### config.mk
export PLATFORM = asap7
export DESIGN_NAME = proc_cache_swap_ctrl
export DESIGN_NICKNAME = d
export VERILOG_FILES = /design/src/rtl/proc_cache_swap_ctrl_pkg.sv /design/src/rtl/proc_cache_swap_ctrl_fill_timeout_cnt.sv /design/src/rtl/proc_cache_swap_ctrl.sv
export SDC_FILE = /design/constraint.sdc
export NUM_CORES = 1
export LEC_CHECK = 0
export BUFFER_PORTS_ARGS = -buffer_cell BUFx4_ASAP7_75t_R
export CAP_MARGIN = 0
export CORE_MARGIN = 1.2
export CORE_UTILIZATION = 25
export CORNER = WC
export DETAILED_ROUTE_END_ITERATION = 16
export PLACE_DENSITY = 0.45
export SYNTH_ARGS = -nofsm -noshare
export SYNTH_HDL_FRONTEND = slang
export SYNTH_SLANG_ARGS = --single-unit
export TNS_END_PERCENT = 1
### constraint.sdc
# times in ps, capacitances in fF
create_clock -name clk -period 450 [get_ports clk]
set_input_delay 90 -clock clk [delete_from_list [all_inputs] [get_ports clk]]
set_output_delay 90 -clock clk [all_outputs]
set_load 3 [all_outputs]
### src/rtl/proc_cache_swap_ctrl_pkg.sv
// Shared types for the ping-pong cache swap controller: FSM state encoding
// and the bank encoding used on sel / fill_bank.
package proc_cache_swap_ctrl_pkg;

  typedef enum logic [1:0] {
    StStart,
    StFilling,
    StReady,
    StSwap
  } swap_state_e;

  // Bank encoding on the mux select: 0 = cache1, 1 = cache2.
  localparam logic BANK_CACHE1 = 1'b0;
  localparam logic BANK_CACHE2 = 1'b1;

endpackage

### src/rtl/proc_cache_swap_ctrl_fill_timeout_cnt.sv
// Fill watchdog: counts cycles while enabled and flags expiry once the count
// reaches TIMEOUT_CYCLES-1. Clear has priority over enable.
module proc_cache_swap_ctrl_fill_timeout_cnt #(
  parameter int unsigned TIMEOUT_CYCLES = 1024,
  parameter int unsigned CNT_W          = $clog2(TIMEOUT_CYCLES)
) (
  input  logic clk,
  input  logic rst_n,
  input  logic clr_i,
  input  logic en_i,
  output logic expired_o
);

  logic [CNT_W-1:0] cnt_q, cnt_d;

  // Next count: clear wins, otherwise advance while enabled.
  always_comb begin
    cnt_d = cnt_q;
    if (clr_i) begin
      cnt_d = '0;
    end else if (en_i) begin
      cnt_d = cnt_q + CNT_W'(1);
    end
  end

  // Counter register.
  always_ff @(posedge clk or negedge rst_n) begin
    if (!rst_n) begin
      cnt_q <= '0;
    end else begin
      cnt_q <= cnt_d;
    end
  end

  assign expired_o = (cnt_q == CNT_W'(TIMEOUT_CYCLES - 1));

endmodule

### src/rtl/proc_cache_swap_ctrl.sv
// Ping-pong bank swap controller for the processor/cache mux. The processor
// owns bank sel, the loader refills bank ~sel; a swap is only taken once the
// loader bank is full. Optional macro SWAP_CNT_EN adds a 16-bit swap counter.
module proc_cache_swap_ctrl
  import proc_cache_swap_ctrl_pkg::*;
#(
  parameter int unsigned TIMEOUT_CYCLES = 1024,
  localparam int unsigned CNT_W         = $clog2(TIMEOUT_CYCLES)
) (
  input  logic        clk,
  input  logic        rst_n,
  input  logic        proc_swap_req,
  output logic        proc_swap_ack,
  input  logic        proc_WE_in,
  output logic        proc_WE_out,
  output logic        sel,
  output logic        fill_start,
  output logic        fill_bank,
  input  logic        fill_done,
  output logic        fill_err,
  input  logic        err_clr
`ifdef SWAP_CNT_EN
  ,
  output logic [15:0] swap_cnt
`endif
);

  swap_state_e state_q;
  logic        sel_q;
  logic        ack_q;
  logic        start_q;
  logic        err_q;
  logic        tmo_expired;

  proc_cache_swap_ctrl_fill_timeout_cnt #(
    .TIMEOUT_CYCLES (TIMEOUT_CYCLES),
    .CNT_W          (CNT_W)
  ) u_fill_timeout_cnt (
    .clk       (clk),
    .rst_n     (rst_n),
    .clr_i     (state_q == StStart),
    .en_i      (state_q == StFilling),
    .expired_o (tmo_expired)
  );

  // Swap FSM with registered outputs. START leaves only once the fill_start
  // pulse is on the wire; out of reset that costs one extra START cycle, while
  // entries from SWAP or a timeout raise the pulse on the entering edge.
  always_ff @(posedge clk or negedge rst_n) begin
    if (!rst_n) begin
      state_q <= StStart;
      sel_q   <= BANK_CACHE1;
      ack_q   <= 1'b0;
      start_q <= 1'b0;
      err_q   <= 1'b0;
    end else begin
      ack_q   <= 1'b0;
      start_q <= 1'b0;
      // A timeout below overrides this clear.
      if (err_clr) begin
        err_q <= 1'b0;
      end
      unique case (state_q)
        StStart: begin
          if (start_q) begin
            state_q <= StFilling;
          end else begin
            start_q <= 1'b1;
          end
        end
        StFilling: begin
          if (fill_done) begin
            state_q <= StReady;
          end else if (tmo_expired) begin
            err_q   <= 1'b1;
            start_q <= 1'b1;
            state_q <= StStart;
          end
        end
        StReady: begin
          if (proc_swap_req) begin
            state_q <= StSwap;
          end
        end
        StSwap: begin
          sel_q   <= ~sel_q;
          ack_q   <= 1'b1;
          start_q <= 1'b1;
          state_q <= StStart;
        end
        default: state_q <= StStart;
      endcase
    end
  end

`ifdef SWAP_CNT_EN
  logic [15:0] swap_cnt_q;

  // Counts completed swaps; advances on the same edge that raises the ack.
  always_ff @(posedge clk or negedge rst_n) begin
    if (!rst_n) begin
      swap_cnt_q <= '0;
    end else if (state_q == StSwap) begin
      swap_cnt_q <= swap_cnt_q + 16'd1;
    end
  end

  assign swap_cnt = swap_cnt_q;
`endif

  assign proc_swap_ack = ack_q;
  assign sel           = sel_q;
  assign fill_start    = start_q;
  assign fill_err      = err_q;
  assign fill_bank     = (sel_q == BANK_CACHE1) ? BANK_CACHE2 : BANK_CACHE1;
  // Writes are blocked for the single cycle in which the banks change hands.
  assign proc_WE_out   = proc_WE_in & (state_q != StSwap);

endmodule

Word-level counts from Yosys, hierarchy flattened:

Cells that the tools add are included.
Widths: inputs -> output; s select.

* register bits after elaboration: 16
* input port bits: 6
* output and inout bits: 6
* logic and storage cells: 37

* $add $sub $neg: 1
* equal/unequal tests: 8
* mux-type cells: 17
* bitwise logic cells: 2
* reductions and logical operators: 3

Operators with widths (number)
* $mux 10: 2
* $add 10x1->10 const B: 1
* $eq 10x10->1 const B: 1
* $mux 1: 9
* $mux 2: 4
* $pmux 2 s4: 1
* $ne 2x2->1 const B: 3
* $eq 2x2->1 const B: 2
* $ne 3x3->1 const B: 1
* $pmux 1 s3: 1
* $reduce_and 3->1: 1
* $eq 2x1->1 const B: 1
* $logic_not 2->1: 1
* $reduce_bool 2->1: 1
* $and 1x1->1: 1
* $not 1->1: 1

Longest topological paths before layout:

Gate-level depths: netlist (run 1).

* word-level depth: 4
* gate-level depth with buffers: 6
* depth with buffers taken out: 4

Modules after synthesis:

A second synthesis (run 1) with hierarchy kept.

* cell total of the unflattened synthesis: 77
* area total of the unflattened synthesis: 11.883 um^2

Modules (own cells, without submodules)
* proc_cache_swap_ctrl_fill_timeout_cnt: times used 1, cells an instance 45, area each 7.363 um^2, sequential area each 3.791 um^2
* proc_cache_swap_ctrl: times used 1, cells an instance 32, area each 4.520 um^2, sequential area each 2.274 um^2

Worst setup path after synthesis (run 1):

Ideal clock, no wire load.

* path kind: flip-flop to flip-flop
* start: register u_fill_timeout_cnt.cnt_q[2]
* end: register start_q, in the netlist fill_start
* setup time: 36.6 ps
* arrival: 341.7 ps
* data required time: 413.4 ps
* slack: 71.7 ps
* stages on the path, launching flop included: 6
* buffers on the path: 1
* clock period less this slack: 378.3 ps
* cell sequence: DFFASRHQNx1 BUFx6f OR4x1 OR2x2 OR5x2 AOI21x1

* cells in the longest elaborated chain, start to end: 4

RTL lines
* start, declared: line proc_cache_swap_ctrl_fill_timeout_cnt.sv:14 `logic [CNT_W-1:0] cnt_q, cnt_d;`
* start signal, assigned: line proc_cache_swap_ctrl_fill_timeout_cnt.sv:31 `cnt_q <= cnt_d;`
* $eq 10x10->1: line proc_cache_swap_ctrl_fill_timeout_cnt.sv:35 `assign expired_o = (cnt_q == CNT_W'(TIMEOUT_CYCLES - 1));`
* $mux 1: line proc_cache_swap_ctrl.sv:74 `end else if (tmo_expired) begin`
* $mux 1: line proc_cache_swap_ctrl.sv:72 `if (fill_done) begin`
* $pmux 1 s3: line proc_cache_swap_ctrl.sv:63 `unique case (state_q)`
* end signal, assigned: line proc_cache_swap_ctrl.sv:68 `start_q <= 1'b1;`
* end signal, assigned: line proc_cache_swap_ctrl.sv:76 `start_q <= 1'b1;`
* end signal, assigned: line proc_cache_swap_ctrl.sv:88 `start_q <= 1'b1;`
* end, declared: line proc_cache_swap_ctrl.sv:31 `logic start_q;`

Every way passes these cells.
A chain may end at the register's enable or synchronous reset.

Final worst setup path (run 1):

* start: register state_q[1]
* end: output port proc_WE_out

* cells in the longest elaborated chain, start to end: 2

RTL lines
* start, declared: line proc_cache_swap_ctrl.sv:28 `swap_state_e state_q;`
* start signal, assigned: line proc_cache_swap_ctrl.sv:51 `state_q <= StStart;`
* start signal, assigned: line proc_cache_swap_ctrl.sv:66 `state_q <= StFilling;`
* start signal, assigned: line proc_cache_swap_ctrl.sv:73 `state_q <= StReady;`
* $ne 2x2->1: line proc_cache_swap_ctrl.sv:117 `assign proc_WE_out = proc_WE_in & (state_q != StSwap);`
* $and 1x1->1: line proc_cache_swap_ctrl.sv:117
* end, declared: line proc_cache_swap_ctrl.sv:15 `output logic proc_WE_out,`

Every way passes these cells.

==> results of run 1 <==
==> metal layers <==
layer	track usage	wire [µm]	vias to the layer above
M7	0	0	-
M6	0	0	0
M5	0.00760	5	0
M4	0.0201	17	7
M3	0.0693	124	40
M2	0.0771	102	490
M1	-	-	332
==> where the power goes <==
group / total (mW) / switching (mW) / internal, mW
Clock: 0.0221 / 0.0109 / 0.0112
Combinational: 0.0614 / 0.0341 / 0.0272
Sequential: 0.0379 / 0.00399 / 0.0339
Total: 0.121 / 0.0490 / 0.0723
==> path summary, 6_finish.rpt <==
kind	from	end	slack [ps]
max	state_q[1]$_DFFE_PN0P_	proc_WE_out	35
min	rst_n	u_fill_timeout_cnt.cnt_q[8]$_DFFE_PN0P_	22
max reg2reg	u_fill_timeout_cnt.cnt_q[3]$_DFFE_PN0P_	fill_start$_DFF_PN0_	75
min reg2reg	fill_err$_DFF_PN0_	fill_err$_DFF_PN0_	83
max in group asynchronous	rst_n	u_fill_timeout_cnt.cnt_q[5]$_DFFE_PN0P_	399
min in group clk	err_clr	fill_err$_DFF_PN0_	32
==> state kept, by name, indices dropped and copies added, names as in the netlist <==
signal                    cells
state_q                       2
fill_start                    1
u_fill_timeout_cnt.cnt_q     10
proc_swap_ack                 1
sel                           1
fill_err                      1
==> cell families (layout without fill, tap and decap cells) <==
| family | Yosys count | in the layout | synth area share |
|---|---|---|---|
| simple gates | 26 | 26 | 0.191 |
| flops | 16 | 16 | 0.475 |
| xor+xnor | 2 | 2 | 0.0251 |
| compound gates | 24 | 24 | 0.209 |
| buf+inv | 20 | 30 | 0.0960 |
| other cells | 1 | 16 | 0.00343 |
==> cell usage after synthesis <==
library cell / count
BUFx2_ASAP7_75t_R: 7
OR2x4_ASAP7_75t_R: 1
AND3x1_ASAP7_75t_R: 1
OR4x1_ASAP7_75t_R: 2
OR3x1_ASAP7_75t_R: 5
XOR2x2_ASAP7_75t_R: 1
AOI21x1_ASAP7_75t_R: 4
OA21x2_ASAP7_75t_R: 5
OA211x2_ASAP7_75t_R: 1
AO32x1_ASAP7_75t_R: 3
OAI22x1_ASAP7_75t_R: 2
NAND2x1_ASAP7_75t_R: 4
DFFASRHQNx1_ASAP7_75t_R: 16
AO221x2_ASAP7_75t_R: 1
OR2x2_ASAP7_75t_R: 1
AND2x2_ASAP7_75t_R: 3
BUFx3_ASAP7_75t_R: 1
BUFx6f_ASAP7_75t_R: 1
AO22x1_ASAP7_75t_R: 1
TIEHIx1_ASAP7_75t_R: 1
AO21x1_ASAP7_75t_R: 6
NOR2x1_ASAP7_75t_R: 6
OR4x2_ASAP7_75t_R: 2
OR5x2_ASAP7_75t_R: 1
OAI21x1_ASAP7_75t_R: 1
INVx1_ASAP7_75t_R: 11
XNOR2x2_ASAP7_75t_R: 1
==> worst max-delay path: stages, from the launching register on <==
cell	delay [ps]
DFFASRHQNx1_ASAP7_75t_R	101
BUFx2_ASAP7_75t_R	64
OA21x2_ASAP7_75t_R	46
BUFx4_ASAP7_75t_R	44
==> layout make-up <==
class | count | area share
Sequential cell | 16 | 0.381
Multi-Input combinational cell | 52 | 0.340
Tap cell | 50 | 0.0915
Timing Repair Buffer | 15 | 0.0887
Tie cell | 16 | 0.0439
Inverter | 11 | 0.0302
Clock buffer | 4 | 0.0247
==> flow_results.org, run 1 <==
** GRT
- Entering global routing, the biggest net connects 17 pins.
- Global-route wire length before repair :: 399 µm
- Total global-route track usage :: 0.0357
- Global route overflow :: 0
- Number of global-route vias before repair :: 834

** STA
- For this run, the top clock speed supported by timing is 2410 MHz.
- Ratio of final minimum period to clock period :: 0.923
- The number of pins exceeding their max-slew limit in the final report came to 0.
- Adding up every negative setup slack in the final design gives 0 ps.
- RSZ-0062 raised after global routing :: no
- Setup-violating endpoint count in the final report :: 0
- The worst path meets setup with 34.5 ps of slack.
- Clock skew after layout :: 7.51 ps
- Slew at the pin closest to its max-slew limit :: 124 ps
- The number of hold violations in the final report is 0.
- Hold is met by around 22 ps.
- Worst slew margin :: 0.613
- Min cycle time layout :: 415 ps

** CTS
- Gates resized during post-CTS repair numbered 0.
- Post-CTS timing repair inserted 0 buffers for setup.
- TritonCTS clock tree :: built
- The number of hold buffers added after CTS was 0.
- The tree is rooted in a BUFx2_ASAP7_75t_R.
- Worst-path clk slew :: a little under 50 ps
- Maximum count of clock buffers along a single path :: 2
- Total CTS buffers :: 3
- Number of sinks on the clock net :: 16
- Depth of the CTS H-tree :: 1
- The later pin in the worst-skew pair is clocked with a latency of about 67 ps.

** Yosys
- For this run, the number of Yosys warnings is 1.
- Netlist Area Pre-Place :: ~13 µm²
- Counting flops and latches in the post-synthesis netlist gives 16.
- Seq/Total Area, Yosys :: 0.475
- Each instance of the synthesized netlist takes up on average approximately 0.14 µm².
- Number of instances in the synthesized netlist :: 89
- Sorting the synthesized cells by area gives the leading types as DFFASRHQNx1_ASAP7_75t_R, AO21x1_ASAP7_75t_R, NOR2x1_ASAP7_75t_R.
- Number of library cell types mapped by synthesis :: 27
- Of the post-synthesis cell area, the dominant cell type holds 0.475.
- The largest total area in the synthesized netlist belongs to DFFASRHQNx1_ASAP7_75t_R.

** Die
- After floorplanning, the core was sized to cover approximately 48 µm².
- Horiz. Die Dim :: 9.54 µm
- Site row count :: 25
- In this run the vertical extent of the chip is 9.54 µm.
- Initial core utilization :: 0.267
- Area of the die :: roughly 90 µm²
- Pin placement for this block handled 12 I/O pins.

** Power
- Worst-case vdd ir drop :: 0.00127 V
- For this design the ratio of total power to cell area is between 7000 and 8000 nW/µm².
- Leak :: ~140 nW
- The design draws roughly 0.12 mW.

** Layout
- For this run, the share of the core covered by cells in the final layout is 0.334.
- Share of post-route cells with drive strength above 1 :: 0.316
- Excluding fillers, the count of instances in the completed layout stands at around 160.
- The multi-input combinational cells in the finished layout cover a total of 5.42 µm².
- The sequential cells in the finished layout cover a total of 6.07 µm².
- The finished cells cover roughly 16 µm².
- 0 antenna diodes ended up in the layout.
- Relative to the synthesized area, the layout overhead comes to 24.9%.
- Leaving out fill and tap cells, the most frequent cells in the layout are DFFASRHQNx1_ASAP7_75t_R, TIEHIx1_ASAP7_75t_R, INVx1_ASAP7_75t_R, BUFx4_ASAP7_75t_R, BUFx2_ASAP7_75t_R.
- Number of nets at the end of the flow :: between 100 and 150
- After filler insertion, the fill cell instance count of the layout stands at between 200 and 250.

** Place
- Number of cells after detailed placement :: 160
- Worst setup timing slack at the placement stage :: 75.4 ps
- Placed inst area :: 15.5 µm²
- Final RePlAce weighted congestion :: just under 0.5
- Number of port buffers :: 11
- Total half-perimeter wirelength after legalization and detailed placement :: 173 µm

** Worst setup path
- Data on the critical path arrives at its endpoint at ~330 ps.
- Worst endpoint required time :: 360 ps
- Startpoint types :: flip-flop
- Along the worst path, the maximum fanout reaches 12.
- The worst setup path is captured at a primary output.
- Category of the critical setup timing path :: flip-flop to primary output
- Worst Reg-to-Reg Cells :: 4

** Drt
- Dividing the detail-routed wire length by the instance count gives ~1.5 µm.
- For this block, the via count after detailed routing is 869.
- Vias per std cell :: roughly 5.3
- For this block, the routed nets add up to 249 µm of wire.
- Number of violations reported at the end of detailed-routing iteration 0 :: 4
- For this run, design rule violations remaining after detail routing come to 0.
- Number of routed nets with antenna violations :: 0
- First drt pass iteration count :: 2

** Min path
- Path type of the worst min-delay path :: input pin to asynchronous set/reset pin

** Job
- Max-cap violations in this run came to 0.

** Outcome
- The run finished with clean final reports.
(Power assumes the default switching activity.)
==> run 2, diff against run 1 <==
==> constraint.sdc (replaced) <==
# times in ps, capacitances in fF
create_clock -name clk -period 450 [get_ports clk]
set_input_delay 135 -clock clk [delete_from_list [all_inputs] [get_ports clk]]
set_output_delay 135 -clock clk [all_outputs]
set_load 3 [all_outputs]
==> run 2 against run 1 <==
Clock skew down 2.1 ps. Global-route usage about the same. Sequential cell count did not move. Sequential share of layout area shrank 0.21 points. Via count is 1.8% higher. Maximum frequency shrank 2.9%. Total power hardly changed. Wire length decreased by 3.2%. Register-to-register slack worse by 10 ps. Combinational power shrank 3.4%. Count of clock-buffer cells in the layout stayed put. First-iteration DRC count rose to 2.8 times the previous value. Largest cell class unchanged. Largest power group unchanged.
==> flow_results.org, run 2 (synthesis results as in run 1) <==
** Outcome
- The run finished with clean final reports.

** CTS
- Post-CTS setup buffers :: 0
- Clock Tree Root :: BUFx2_ASAP7_75t_R
- TritonCTS clock tree :: built
- Total CTS buffers :: 3
- Worst skew pair latency :: between 60 and 70 ps
- Cts-stage hold buffer count :: 0
- CTS built an H-tree with a depth of 1.
- Number of sinks on the clock net :: 16
- Maximum count of clock buffers along a single path :: 2
- Gates resized during post-CTS repair numbered 0.
- Worst-path clk slew :: 45 ps

** STA
- Final Worst Setup Slack :: 22.0 ps
- Setup repair after global routing left no endpoint under its margin.
- For the final database, setup skew stands at 5.41 ps.
- Min cycle time layout :: between 400 and 500 ps
- For the pin with the worst max-slew slack, the measured transition is approximately 110 ps.
- In the finished design, the share of the clock period the worst path needs comes to 0.951.
- Setup violations remaining at the end of the flow were counted as 0.
- Worst slew margin :: 0.666
- Fin. Hold Viols :: 0
- Setup total negative slack on the finished layout was measured at 0 ps.
- Derived from the worst setup path, the maximum achievable clock frequency is roughly 2300 MHz.
- The number of pins exceeding their max-slew limit in the final report came to 0.

** Layout
- Area growth, synth to finish :: 25.6%
- Fin util :: 0.336
- Flip-flop and latch area :: a little over 6 µm²
- Number of fillers in the final layout :: around 230
- The register with the most flip-flops in the layout has 10 of them.
- Number of nets at the end of the flow :: between 100 and 150
- In the final layout, the multi-input gates occupy 5.42 µm².
- Share of post-route cells with drive strength above 1 :: 0.322
- Counting flops per register, the top entry is u_fill_timeout_cnt.cnt_q.
- The repair_antennas step left the layout with diodes totalling 0.
- The largest registers in the layout are u_fill_timeout_cnt.cnt_q: 10 flops, state_q: 2 flops.
- Leaving out fill and tap cells, the most frequent cells in the layout are DFFASRHQNx1_ASAP7_75t_R, TIEHIx1_ASAP7_75t_R, INVx1_ASAP7_75t_R, BUFx4_ASAP7_75t_R, BUFx2_ASAP7_75t_R.

** Drt
- In this run, the number of DRC markers left after iteration 0 of detailed routing was 11.
- Vias per std cell :: between 5 and 6
- Average wire per cell in the routed design :: 1.46 µm
- Drt drc :: 0
- The count of nets left with antenna violations once routing finished came out at 0.
- Routed wire length :: between 200 and 250 µm
- First drt pass iteration count :: 2
- The routed layout has 885 vias.

** GRT
- Global route overflow :: 0
- For this run, the total global-route usage over all layers was measured as 0.0357.
- Entering global routing, the biggest net connects 17 pins.
- The first global-routing pass estimated 399 µm of wire.
- The via count of the first global-routing pass came to 855.

** Power
- Leak :: 145 nW
- Across the VDD grid, the largest voltage drop is between 0.001 and 0.0015 V.
- For this design the ratio of total power to cell area is 7580 nW/µm².

** Die
- After floorplanning, the core was sized to cover 47.7 µm².
- The floorplan has 25 rows.
- Horiz. Die Dim :: approximately 9.5 µm
- During I/O placement, the number of pins put on the boundary was 12.
- Area of the die :: ~91 µm²
- The initial utilization of the core area, before any placement, comes to 0.267.
- Measured along the y axis, the die boundary spans 9.54 µm.

** Worst setup path
- The slowest stage of the critical path belongs to the cell DFFASRHQNx1_ASAP7_75t_R.
- The startpoint identified for the worst register-to-register timing path is u_fill_timeout_cnt.cnt_q[3]$_DFFE_PN0P_.
- In this run the critical register-to-register path is captured at fill_start$_DFF_PN0_.
- In this run the worst setup path begins at state_q[1]$_DFFE_PN0P_.
- Crit path DAT :: 293 ps
- The worst setup path is captured at a primary output.
- Walking the worst path, the cells encountered are OA21x2, BUFx4.
- The worst register-to-register path has a depth of 4.
- On the worst path, the slowest cell contributes a delay of 135 ps.
- Startpoint types :: flip-flop
- For flop-to-flop paths, the worst setup slack is ~65 ps.
- Worst endpoint required time :: ~320 ps
- Count of buffer and inverter cells on the critical path :: 1
- Along the worst path, the maximum fanout reaches 7.
- Category of the critical setup timing path :: flip-flop to primary output
- Crit-path leading delay family :: flip-flops

** Place
- At the end of routability-driven placement, the weighted congestion stood at approximately 0.54.
- During placement, the flow inserted port buffers numbering 11.
- Total half-perimeter wirelength after legalization and detailed placement :: 186 µm
- Timing analysis after detailed placement gives a worst setup slack of a little under 70 ps.

** Min path
- Path type of the worst min-delay path :: input pin to asynchronous set/reset pin

** Job
- Number of maximum-capacitance constraint violations :: 0
-- run 2: cell count changes in the layout (fill, tap and decap cells not counted) --
cell               change
BUFx3_ASAP7_75t_R      +1
-- run 2: worst max-delay path by stage --
stage | endpoint | slack (ps) | cells after the start
5_1_grt | proc_WE_out | 9 | 2
2_1_floorplan | fill_start$_DFF_PN0_ | 72 | 5
3_5_place_dp | fill_start$_DFF_PN0_ | 69 | 4
6_report | proc_WE_out | 22 | 2
4_1_cts | proc_WE_out | 17 | 2
3_3_place_gp | fill_start$_DFF_PN0_ | 74 | 4
-- run 2: layout make-up --
type / count / share of cell area
Tap cell: 50 / 0.0910
Sequential cell: 16 / 0.379
Inverter: 11 / 0.0300
Multi-Input combinational cell: 52 / 0.338
Clock buffer: 4 / 0.0246
Tie cell: 16 / 0.0437
Timing Repair Buffer: 16 / 0.0937
-- run 2: metal layers --
metal	part of all wire	track usage	wire [µm]
M5	0.025	0.0114	6
M2	0.43	0.0795	104
M3	0.49	0.0700	119
M6	0	0	0
M4	0.046	0.0123	11
M7	0	0	0
-- run 2: where the power goes --
part / leakage (nW) / total, mW / switching, mW / internal [mW]
sequential: 31.8 / 0.0405 / 0.00657 / 0.0339
combinational: 107 / 0.0593 / 0.0311 / 0.0282
clock: 6.13 / 0.0215 / 0.0103 / 0.0112
total: 145 / 0.121 / 0.0480 / 0.0733
-- run 2: per-stage QoR --
stage	std cells	cell area (µm²)	hold WS, ps	power (mW)
5_1_grt	165	16.0	65.1	0.127
4_1_cts	165	16.0	68.3	0.123
3_3_place_gp	161	15.6	84.4	0.100
2_1_floorplan	104	13.4	79.5	0.0882
6_report	165	16.0	69.5	0.121
3_5_place_dp	161	15.6	86.2	0.101
